File: src/rtl/speaker_control_pkg.sv
// Shared constants for the speaker/I2S output path and the buzzer note table.
// Optional feature macro: SPEAKER_MUTE_EN (see speaker_control.sv).
package speaker_control_pkg;

  localparam int unsigned DATA_W       = 16;
  localparam int unsigned LRCK_BIT_DEF = 9;
  localparam int unsigned MCLK_BIT_DEF = 1;

  // Note divider half-periods in 100 MHz clk cycles (C4, D4, E4).
  localparam int unsigned NOTE_DO_HALF = 191110;
  localparam int unsigned NOTE_RE_HALF = 170265;
  localparam int unsigned NOTE_MI_HALF = 151685;

  typedef enum logic [1:0] {
    NOTE_DO,
    NOTE_RE,
    NOTE_MI
  } note_e;

  function automatic int unsigned note_half_period(input note_e n);
    int unsigned hp;
    case (n)
      NOTE_DO: hp = NOTE_DO_HALF;
      NOTE_RE: hp = NOTE_RE_HALF;
      NOTE_MI: hp = NOTE_MI_HALF;
      default: hp = NOTE_DO_HALF;
    endcase
    return hp;
  endfunction

endpackage

File: src/rtl/speaker_control_clk_gen.sv
// I2S timing generator: one free-running divider counter; MCLK/SCK/LRCK are
// direct counter bits, plus the slot-boundary and sample-capture strobes.
module i2s_clk_gen
  import speaker_control_pkg::*;
#(
  parameter int unsigned LRCK_BIT = LRCK_BIT_DEF,
  parameter int unsigned MCLK_BIT = MCLK_BIT_DEF
) (
  input  logic clk,
  input  logic rst_n,
  output logic mclk_o,
  output logic sck_o,
  output logic lrck_o,
  output logic boundary_o,
  output logic capture_o
);

  localparam int unsigned CNT_W   = LRCK_BIT + 1;
  localparam int unsigned SCK_BIT = LRCK_BIT - 5;

  logic [CNT_W-1:0] cnt_q;
  logic [CNT_W-1:0] cnt_d;

  // Next count: plain increment, wraps to zero at the end of the frame.
  always_comb begin
    cnt_d = cnt_q + CNT_W'(1);
  end

  // Divider counter register.
  always_ff @(posedge clk or negedge rst_n) begin
    if (!rst_n) begin
      cnt_q <= '0;
    end else begin
      cnt_q <= cnt_d;
    end
  end

  assign mclk_o = cnt_q[MCLK_BIT];
  assign sck_o  = cnt_q[SCK_BIT];
  assign lrck_o = cnt_q[LRCK_BIT];

  // Last clk of a slot: SCK falls on the following edge.
  assign boundary_o = &cnt_q[SCK_BIT:0];
  // Last clk of slot 0 only (cnt == 31 at default sizing).
  assign capture_o  = boundary_o & ~(|cnt_q[LRCK_BIT:SCK_BIT+1]);

endmodule

File: src/rtl/speaker_control.sv
// I2S serialiser for the on-board DAC: captures {left,right} once per frame
// and shifts it out MSB first with the I2S one-bit delay after LRCK.
// Optional feature macro: SPEAKER_MUTE_EN adds a `mute` input that zeroes
// the word loaded on the capture cycle (frame-granular mute).
module speaker_control
  import speaker_control_pkg::*;
#(
  parameter int unsigned LRCK_BIT = LRCK_BIT_DEF,
  parameter int unsigned MCLK_BIT = MCLK_BIT_DEF
) (
  input  logic              clk,
  input  logic              rst_n,
  input  logic [DATA_W-1:0] audio_left,
  input  logic [DATA_W-1:0] audio_right,
`ifdef SPEAKER_MUTE_EN
  input  logic              mute,
`endif
  output logic              audio_mclk,
  output logic              audio_lrck,
  output logic              audio_sck,
  output logic              audio_sdin,
  output logic              sample_tick
);

  localparam int unsigned SR_W = 2 * DATA_W;

  logic            boundary;
  logic            capture;
  logic [SR_W-1:0] load_word;
  logic [SR_W-1:0] sr_q;
  logic [SR_W-1:0] sr_d;

  i2s_clk_gen #(
    .LRCK_BIT (LRCK_BIT),
    .MCLK_BIT (MCLK_BIT)
  ) u_clk_gen (
    .clk        (clk),
    .rst_n      (rst_n),
    .mclk_o     (audio_mclk),
    .sck_o      (audio_sck),
    .lrck_o     (audio_lrck),
    .boundary_o (boundary),
    .capture_o  (capture)
  );

  // Word presented to the shift register on the capture cycle.
  always_comb begin
`ifdef SPEAKER_MUTE_EN
    load_word = mute ? '0 : {audio_left, audio_right};
`else
    load_word = {audio_left, audio_right};
`endif
  end

  // Load at end of slot 0, shift one bit at every other slot boundary.
  always_comb begin
    sr_d = sr_q;
    if (capture) begin
      sr_d = load_word;
    end else if (boundary) begin
      sr_d = {sr_q[SR_W-2:0], 1'b0};
    end
  end

  // Shift register; its MSB drives SDIN directly.
  always_ff @(posedge clk or negedge rst_n) begin
    if (!rst_n) begin
      sr_q <= '0;
    end else begin
      sr_q <= sr_d;
    end
  end

  assign audio_sdin  = sr_q[SR_W-1];
  assign sample_tick = capture;

endmodule

File: config.mk
export PLATFORM = ihp-sg13g2
export DESIGN_NAME = speaker_control
export DESIGN_NICKNAME = d
export VERILOG_FILES = /design/src/rtl/speaker_control_pkg.sv /design/src/rtl/speaker_control_clk_gen.sv /design/src/rtl/speaker_control.sv
export SDC_FILE = /design/constraint.sdc
export NUM_CORES = 1
export LEC_CHECK = 0
export BUFFER_PORTS_ARGS = -buffer_cell sg13g2_buf_4
export CORE_MARGIN = 20
export CORE_UTILIZATION = 60
export CTS_CLUSTER_DIAMETER = 50
export CTS_CLUSTER_SIZE = 6
export DETAILED_ROUTE_END_ITERATION = 6
export GPL_TIMING_DRIVEN = 0
export HOLD_SLACK_MARGIN = 0.02
export PLACE_DENSITY = 0.86
export SETUP_SLACK_MARGIN = 0.4
export SYNTH_ARGS = -nofsm -noshare
export SYNTH_HDL_FRONTEND = slang
export SYNTH_SLANG_ARGS = --single-unit
export TNS_END_PERCENT = 5
File: constraint.sdc
create_clock -name clk -period 3 [get_ports clk]
set_input_delay 0.45 -clock clk [delete_from_list [all_inputs] [get_ports clk]]
set_output_delay 0.45 -clock clk [all_outputs]
set_load 0.01 [all_outputs]
==> run_results.csv, run 1 <==
group,metric,value,unit
run_status,outcome,"finished clean",
setup_path,crit_path_end_kind,"output port",
power,clkPwrFrac,23.1,%
logic_synthesis,ys_warn_count,1,
sta,fin_crit,1.86,ns
logic_synthesis,synth_area_leader_cell,"dfrbpq_1",
clocking,cts_resized,0,
clocking,clk_pin_slew,0.04,ns
sta,rsz0062_at_grt,"no",
power,swShare,14.8,%
power,p_comb_share,5.4,%
job,maxCapViolCount,0,
logic_synthesis,synth_nets,288,
power,irDropWorstVdd,1.33,mV
placed_design,hpwl,6.51,mm
finish,final_cell_area,5070,um^2
sta,setup_viol,0,
power,power.internal,910,uW
placed_design,io_buffers,38,
floorplan,rows,21,
floorplan,ioPinCount,39,
detailed_routing,avgRoutedWirePerCell,24.8,um
clocking,cts_tree,"built",
clocking,cts_hold_buf,0,
detailed_routing,drtIter0Drc,127,
grt,grt_pass1_vias,2208,
sta,final_hold_viol_count,0,
logic_synthesis,ys_top_cells_by_area,"dfrbpq_1, a221oi_1, nor4_1",
clocking,cts_sinks,42,
detailed_routing,ant_nets,0,
sta,setup_tns,0,ns
floorplan,placeableCoreArea,6550,um^2
setup_path,critPathLaunchType,"flop",
setup_path,critPathRequiredTime,2.55,ns
logic_synthesis,syn_inst,254,
grt,antenna_found_initial,0,
sta,max_slew_margin,90.7,%
worst_hold_path,whs_path_depth,1,
sta,worst_pin_slew,0.233,ns
setup_path,worst-r2r-cell-count,7,
logic_synthesis,synth_seq_cells,42,
grt,grt_pass1_wl,13.8,mm
logic_synthesis,synth.distinct_cells,20,
sta,fin_hold_ws,0.298,ns
finish,syn2layout_area_growth,22.9,%
clocking,cts_made_buffers,9,
detailed_routing,routed_wl,8.41,mm
placed_design,postPlaceCellArea,4910,um^2
floorplan,nWellTaps,0,
logic_synthesis,synth_top_cell_area_share,49.8,%
floorplan,die_h,123,um
finish,antenna_cells,0,
grt,grt_usage,8.04,%
placed_design,gp_congestion,0.514,
clocking,worstSkewPairLatency,0.23,ns
logic_synthesis,syn_avg_cell_area,16.3,um^2
power,p_total,1.07,mW
grt,grt_max_degree,9,
clocking,cts_setup_buffers,0,
floorplan,dieArea,15100,um^2
power,p_per_area,210,nW/um^2
detailed_routing,dr_total_vias,2173,
setup_path,cp.arrival,1.41,ns
worst_hold_path,hold_path.class,"flop to flop",
setup_path,critical_path_class,"flop to output port",
finish,fillCellCount,299,
detailed_routing,drc,0,
finish,fin_util,77.4,%
sta,fanout_violations,0,
detailed_routing,dr.pass1.iters,4,
floorplan,start_util,63.0,%
clocking,htree_levels,3,
detailed_routing,viasPerCell,6.41,
sta,final.setup_skew,0.00489,ns
sta,fmax,539,MHz
logic_synthesis,yosysSeqAreaShare,49.8,%
sta,finalMaxSlewViolations,0,
sta,period_share,61.8,%
power,leakage,123,nW
finish,finalNetCount,369,
logic_synthesis,mappedNetlistArea,4130,um^2
clocking,clockBufferDepth,2,
finish,layout-drive-gt1-share,15.6,%
clocking,cts-root-buf,"buf_4",
power,seqPwrFrac,71.5,%
setup_path,path_max_fanout,8,
floorplan,dieWidth,123,um
power,p_sw,157,uW
grt,grt_remaining_overflow,0,
[synthesized netlist by cell type]
| cell type | count |
|---|---|
| or2_1 | 1 |
| nand2_1 | 1 |
| buf_1 | 24 |
| xor2_1 | 2 |
| mux2_1 | 1 |
| or4_1 | 1 |
| xnor2_1 | 7 |
| nand4_1 | 3 |
| a221oi_1 | 31 |
| and4_1 | 1 |
| nand2b_1 | 31 |
| buf_2 | 1 |
| nor3_1 | 33 |
| buf_4 | 4 |
| inv_1 | 35 |
| nand3_1 | 2 |
| nor2_1 | 2 |
| dfrbpq_1 | 42 |
| nand2_2 | 1 |
| nor4_1 | 31 |
[layout by cell type (no fill, tap or decap), drive strengths merged]
cell type and count:
nor3 33, and4 1, buf 108, nor2 2, a221oi 31, or2 1, xor2 2, xnor2 7
nand4 3, nor4 31, nand2 2, or4 1, inv 41, dfrbpq 42, mux2 1, nand2b 31
nand3 2
[critical path, cell delays in order, from the launching register on]
cell and delay, ns:
dfrbpq_1 0.22, or4_1 0.23, buf_4 0.10, or2_1 0.10
buf_2 0.11, buf_4 0.09, buf_1 0.14, nor2_1 0.08
buf_4 0.11
[logic make-up (layout without fill, tap and decap cells)]
logic type	count (synthesis)	count (layout)	share of synthesized area, %
XOR/XNOR	9	9	3.16
buffers and inverters	64	149	10.5
flip-flops	42	42	49.8
multiplexers	1	1	0.440
AO/OA/AOI/OAI	31	31	10.9
AND/OR/NAND/NOR	107	107	25.2
[state kept, by name (all words and copies together), names as in the netlist]
register / cells
sr_q: 32
u_clk_gen.cnt_q: 10
[metrics by stage]
stage          cells  setup slack [ns]
2_1_floorplan    254              1.70
3_3_place_gp     292              1.53
3_5_place_dp     324              1.40
4_1_cts          339              1.14
5_1_grt          339              1.06
6_report         339              1.14
[final cells by class]
cell class	count	area (um^2)	area share [%]
plain buffers	29	241	4.76
repair buffers	70	784	15.4
flip-flops and latches	42	2060	40.5
multi-input cells	148	1640	32.3
inverters	35	191	3.75
clock buffers	9	131	2.57
clock inverters	6	32.7	0.644
[final timing paths]
| path | startpoint | end | slack (ns) |
|---|---|---|---|
| worst max-delay path | u_clk_gen.cnt_q[5] | sample_tick | 1.14 |
| worst min-delay path | u_clk_gen.cnt_q[3] | u_clk_gen.cnt_q[3] | 0.30 |
| worst max register to register | u_clk_gen.cnt_q[1] | sr_q[1] | 1.64 |
| worst min register to register | u_clk_gen.cnt_q[3] | u_clk_gen.cnt_q[3] | 0.30 |
| max in group asynchronous | rst_n | u_clk_gen.cnt_q[1] | 1.80 |
| min in group asynchronous | rst_n | sr_q[7] | 0.41 |
[layer usage]
metal	part of all wire, %	global-route usage [%]	wire (um)
Metal3	45	12.6	3770
Metal2	51	20.6	4280
Metal4	4.2	0	353
Metal5	0	0	0
[power groups by stage]
stage | logic, mW | registers, mW | clock network (mW)
2_1_floorplan | 0.0211 | 0.770 | 0
3_3_place_gp | 0.0533 | 0.771 | 0
3_5_place_dp | 0.0570 | 0.771 | 0
4_1_cts | 0.0575 | 0.763 | 0.251
5_1_grt | 0.0620 | 0.764 | 0.274
6_report | 0.0572 | 0.763 | 0.246
No activity file was read; power rests on OpenSTA's default activity.
==> inputs of run 2 (changes only) <==
--- a/config.mk
+++ b/config.mk
@@ -7,13 +7,13 @@
 export LEC_CHECK = 0
 export BUFFER_PORTS_ARGS = -buffer_cell sg13g2_buf_4
 export CORE_MARGIN = 20
-export CORE_UTILIZATION = 60
+export CORE_UTILIZATION = 51
 export CTS_CLUSTER_DIAMETER = 50
 export CTS_CLUSTER_SIZE = 6
 export DETAILED_ROUTE_END_ITERATION = 6
 export GPL_TIMING_DRIVEN = 0
 export HOLD_SLACK_MARGIN = 0.02
-export PLACE_DENSITY = 0.86
+export PLACE_DENSITY = 0.77
 export SETUP_SLACK_MARGIN = 0.4
 export SYNTH_ARGS = -nofsm -noshare
 export SYNTH_HDL_FRONTEND = slang
==> constraint.sdc (replaced) <==
create_clock -name clk -period 1.6 [get_ports clk]
set_input_delay 0.24 -clock clk [delete_from_list [all_inputs] [get_ports clk]]
set_output_delay 0.24 -clock clk [all_outputs]
set_load 0.01 [all_outputs]
==> run_results.csv, run 2 (same netlist as run 1, synthesis figures left out) <==
group,metric,value,unit
setup_path,critPathLaunchType,"flop",
clocking,worstSkewPairLatency,0.23,ns
setup_path,max_stage_delay,0.22,ns
setup_path,crit_path_end_kind,"output port",
sta,final.setup_skew,0.00806,ns
detailed_routing,drtIter0Drc,179,
setup_path,worst-r2r-cell-count,8,
floorplan,start_util,52.9,%
finish,fin_util,66.8,%
grt,grt_pass1_vias,2194,
sta,fmax,701,MHz
sta,setup_tns,0,ns
detailed_routing,viasPerCell,6.30,
detailed_routing,drc,0,
clocking,clockBufferDepth,2,
floorplan,ioPinCount,39,
detailed_routing,ant_nets,0,
floorplan,placeableCoreArea,7800,um^2
floorplan,die_h,130,um
setup_path,cpMaxStageDelayCell,"or4_1",
sta,rsz0062_at_grt,"yes",
sta,period_share,89.1,%
clocking,cts_made_buffers,9,
finish,final-seq-area,2070,um^2
finish,syn2layout_area_growth,26.3,%
clocking,htree_levels,3,
worst_hold_path,min_to,"sr_q[14]",
finish,multiInputGateArea,1640,um^2
grt,grt_usage,7.28,%
setup_path,critPathRequiredTime,1.36,ns
placed_design,io_buffers,38,
setup_path,crit_buf_inv,5,
detailed_routing,dr.pass1.iters,4,
finish,max_flop_register,"sr_q",
finish,fin_cells,348,
placed_design,gp_congestion,0.493,
clocking,clk_pin_slew,0.05,ns
detailed_routing,routed_wl,8.77,mm
placed_design,postPlaceCellArea,4920,um^2
clocking,cts_tree,"built",
setup_path,path_max_fanout,2,
sta,final_hold_viol_count,0,
sta,finalMaxSlewViolations,0,
setup_path,r2r_end,"sr_q[12]",
finish,final_cell_area,5210,um^2
floorplan,rows,23,
grt,grt_remaining_overflow,0,
finish,largest_reg_flops,32,
worst_hold_path,hp-start,"audio_right[14]",
setup_path,cp.arrival,1.19,ns
sta,worst_pin_slew,0.270,ns
placed_design,placed_cells,325,
finish,layout_commonest_cell,"buf_1",
finish,layout-drive-gt1-share,17.8,%
power,leakage,191,nW
detailed_routing,avgRoutedWirePerCell,25.2,um
finish,antenna_cells,0,
job,maxCapViolCount,0,
setup_path,r2r_slack,0.22,ns
setup_path,path_common_cell,"buf_8",
sta,setup_viol,0,
power,p_per_area,384,nW/um^2
finish,final_cell_mix,"buf_1, buf_4, inv_1, dfrbpq_1, nor3_1",
clocking,cts-root-buf,"buf_4",
setup_path,crit_cells,8,
grt,grt_pass1_wl,14.1,mm
grt,antenna_found_initial,0,
worst_hold_path,hold_path.class,"primary input to flop",
finish,largest_registers,"sr_q x32, u_clk_gen.cnt_q x10",
sta,fin_crit,1.43,ns
finish,fillCellCount,400,
setup_path,critical_path_class,"flop to output port",
floorplan,nWellTaps,0,
floorplan,dieArea,16900,um^2
sta,fanout_violations,0,
placed_design,hpwl,6.52,mm
clocking,cts_sinks,42,
setup_path,cpLargestDelayFamily,"simple AND/OR/NAND/NOR gates",
run_status,outcome,"finished clean",
detailed_routing,dr_total_vias,2192,
grt,grt_max_degree,9,
power,irDropWorstVdd,6.46,mV
setup_path,reg2reg_from,"u_clk_gen.cnt_q[5]",
setup_path,crit_chain,"or4_1 -> buf_8 -> or2_1 -> buf_8 -> buf_8 -> buf_8 -> nor2_2 -> buf_8",
worst_hold_path,whs_path_depth,4,
finish,finalNetCount,378,
floorplan,dieWidth,130,um
sta,max_slew_margin,89.2,%
run 2: cell count changes in the layout (fill, tap and decap cells not counted), sizes merged:
cell,delta
buf,+9
run 2: worst max path at each step:
| stage | slack [ns] | from | end |
|---|---|---|---|
| detailed placement | 0.22 | u_clk_gen.cnt_q[5] | sample_tick |
| finish | 0.17 | u_clk_gen.cnt_q[5] | sample_tick |
| CTS | 0.16 | u_clk_gen.cnt_q[6] | sample_tick |
| global placement | 0.33 | u_clk_gen.cnt_q[0] | sample_tick |
| global route | 0.11 | u_clk_gen.cnt_q[5] | sample_tick |
| floorplan | 0.51 | u_clk_gen.cnt_q[5] | sample_tick |
run 2: where the power goes:
group	switching, mW	internal [mW]
Sequential	0.0133	1.42
Combinational	0.0383	0.0699
Clock	0.245	0.218
run 2: what timing repair did:
action	4_1_cts	5_1_grt
pin swaps	1	1
hold buffers	0	0
gates resized for setup	13	2
cloned	0	0
endpoints found under the setup margin	30	34
setup buffers	8	0
run 2: layer usage:
layer   GRT usage (%)  wire [um]  up-vias  part of all wire, %
Metal1              -          -     1137                    -
Metal2           19.3       4880     1008                   56
Metal3           10.9       3690       47                   42
Metal4         0.0831        193        0                  2.2
Metal5              0          0        -                    0
run 2: layout make-up:
| cell class | instances | area share [%] |
|---|---|---|
| timing repair buffer | 79 | 16.8 |
| inverter | 35 | 3.65 |
| buffer | 29 | 5.25 |
| clock inverter | 6 | 0.626 |
| multi-input combinational | 148 | 31.5 |
| sequential | 42 | 39.6 |
| clock buffer | 9 | 2.51 |
run 2: per-stage QoR:
step	setup WS (ns)	power (mW)	hold slack (ns)
floorplan	0.515	1.48	0.269
global placement	0.331	1.55	0.280
detailed placement	0.224	1.55	0.285
CTS	0.159	2.01	0.272
global route	0.109	2.05	0.270
finish	0.174	2.00	0.277
run 2: worst min-delay path: stages:
cell and delay (ns):
buf_4 0.06, nand2b_1 0.06, nor4_1 0.03, a221oi_1 0.05
==> inputs of run 3 (changes only) <==
--- a/config.mk
+++ b/config.mk
@@ -14,7 +14,7 @@
 export GPL_TIMING_DRIVEN = 0
 export HOLD_SLACK_MARGIN = 0.02
 export PLACE_DENSITY = 0.77
-export SETUP_SLACK_MARGIN = 0.4
+export SETUP_SLACK_MARGIN = 0.15
 export SYNTH_ARGS = -nofsm -noshare
 export SYNTH_HDL_FRONTEND = slang
 export SYNTH_SLANG_ARGS = --single-unit
==> run_results.csv, run 3 (same netlist as run 1, synthesis figures left out) <==
group,metric,value,unit
detailed_routing,ant_nets,0,
setup_path,cp.arrival,1.19,ns
floorplan,rows,23,
setup_path,crit_path_end_kind,"output port",
sta,setup_tns,0,ns
run_status,outcome,"finished clean",
finish,largest_reg_flops,32,
finish,layout-drive-gt1-share,17.5,%
sta,setup_viol,0,
sta,fin_hold_ws,0.278,ns
power,p_per_area,384,nW/um^2
power,seqPwrFrac,71.6,%
power,clkPwrFrac,23.0,%
job,maxCapViolCount,0,
power,p_total,2.00,mW
floorplan,nWellTaps,0,
finish,syn2layout_area_growth,26.3,%
worst_hold_path,hp-start,"audio_right[14]",
detailed_routing,dr_total_vias,2180,
detailed_routing,avgRoutedWirePerCell,25.0,um
grt,grt_pass1_wl,14.1,mm
finish,final_cell_mix,"buf_1, buf_4, inv_1, dfrbpq_1, nor3_1",
clocking,cts_tree,"built",
power,power.internal,1.71,mW
sta,setup_slack,0.171,ns
grt,antenna_found_initial,0,
finish,max_flop_register,"sr_q",
clocking,cts_made_buffers,9,
floorplan,placeableCoreArea,7800,um^2
clocking,clk_pin_slew,0.05,ns
setup_path,path_max_fanout,2,
finish,final-seq-area,2060,um^2
grt,grt_remaining_overflow,0,
sta,max_slew_margin,90.3,%
detailed_routing,viasPerCell,6.26,
worst_hold_path,whs_path_depth,4,
floorplan,start_util,52.9,%
floorplan,ioPinCount,39,
detailed_routing,dr.pass1.iters,4,
finish,antenna_cells,0,
clocking,cts-root-buf,"buf_4",
setup_path,reg2reg_from,"u_clk_gen.cnt_q[5]",
floorplan,dieArea,16900,um^2
sta,fin_crit,1.43,ns
detailed_routing,routed_wl,8.68,mm
clocking,cts_sinks,42,
power,p_comb_share,5.4,%
sta,finalMaxSlewViolations,0,
sta,worst_pin_slew,0.242,ns
power,leakage,192,nW
sta,final_hold_viol_count,0,
clocking,worstSkewPairLatency,0.23,ns
finish,layout_commonest_cell,"buf_1",
setup_path,critPathLaunchType,"flop",
placed_design,post-place-ws,0.224,ns
setup_path,worst-r2r-cell-count,8,
setup_path,critPathRequiredTime,1.36,ns
power,swShare,14.6,%
finish,fillCellCount,397,
sta,period_share,89.3,%
clocking,htree_levels,3,
grt,grt_max_degree,9,
sta,final.setup_skew,0.00752,ns
placed_design,gp_congestion,0.493,
sta,fanout_violations,0,
power,irDropWorstVdd,6.48,mV
grt,grt_pass1_vias,2197,
grt,grt_usage,7.26,%
placed_design,hpwl,6.52,mm
finish,largest_registers,"sr_q x32, u_clk_gen.cnt_q x10",
placed_design,io_buffers,38,
worst_hold_path,min_to,"sr_q[14]",
detailed_routing,drtIter0Drc,150,
worst_hold_path,hold_path.class,"primary input to flop",
setup_path,r2r_slack,0.22,ns
floorplan,dieWidth,130,um
sta,fmax,700,MHz
floorplan,die_h,130,um
detailed_routing,drc,0,
finish,multiInputGateArea,1640,um^2
setup_path,r2r_end,"sr_q[12]",
finish,finalNetCount,378,
clocking,clockBufferDepth,2,
setup_path,critical_path_class,"flop to output port",
power,p_sw,292,uW
sta,rsz0062_at_grt,"yes",
## run 3: area by class of cell
cell class | count | area share, %
sequential | 42 | 39.6
clock buffer | 9 | 2.51
inverter | 35 | 3.65
timing repair buffer | 79 | 16.8
buffer | 29 | 5.26
multi-input combinational | 148 | 31.5
clock inverter | 6 | 0.627
## run 3: worst max-delay path by stage
stage / start / to / slack (ns) / cells past startpoint
finish: u_clk_gen.cnt_q[5] / sample_tick / 0.17 / 8
global route: u_clk_gen.cnt_q[5] / sample_tick / 0.11 / 8
CTS: u_clk_gen.cnt_q[6] / sample_tick / 0.16 / 8
detailed placement: u_clk_gen.cnt_q[5] / sample_tick / 0.22 / 8
global placement: u_clk_gen.cnt_q[0] / sample_tick / 0.33 / 5
floorplan: u_clk_gen.cnt_q[5] / sample_tick / 0.51 / 6
## run 3: power groups by stage
stage | combinational (mW) | sequential, mW | clock [mW]
5_1_grt | 0.118 | 1.43 | 0.502
6_report | 0.108 | 1.43 | 0.459
4_1_cts | 0.108 | 1.43 | 0.468
2_1_floorplan | 0.0395 | 1.44 | 0
3_3_place_gp | 0.101 | 1.44 | 0
3_5_place_dp | 0.108 | 1.45 | 0
## run 3: timing repair
action                     4_1_cts  5_1_grt
resized for setup               13        1
pin swaps                        1        1
setup buffers                    7        1
setup endpoints to repair        1        2
hold buffers                     0        0
## run 3: stage by stage
| step | utilization (%) | std cells | area (um^2) |
|---|---|---|---|
| after detailed placement | 63.0 | 325 | 4920 |
| after CTS | 66.7 | 347 | 5200 |
| after global routing | 66.8 | 348 | 5210 |
| after global placement | 60.0 | 292 | 4680 |
| final | 66.8 | 348 | 5210 |
| after floorplan | - | 254 | 4130 |
## run 3: worst max-delay path: stages (launching register included)
cell	delay [ns]
dfrbpq_2	0.19
or4_1	0.22
buf_8	0.09
or2_1	0.11
buf_8	0.08
buf_8	0.07
buf_8	0.07
nor2_2	0.06
buf_8	0.08
## run 3: per-layer routing
metal / wire length (um) / share of wire (%) / up-vias / global-route usage, %
Metal5: 9 / 0.10 / - / 0
Metal4: 260 / 3.0 / 2 / 0.0831
Metal3: 3680 / 42 / 56 / 10.9
Metal2: 4730 / 54 / 988 / 19.1
Metal1: - / - / 1134 / -
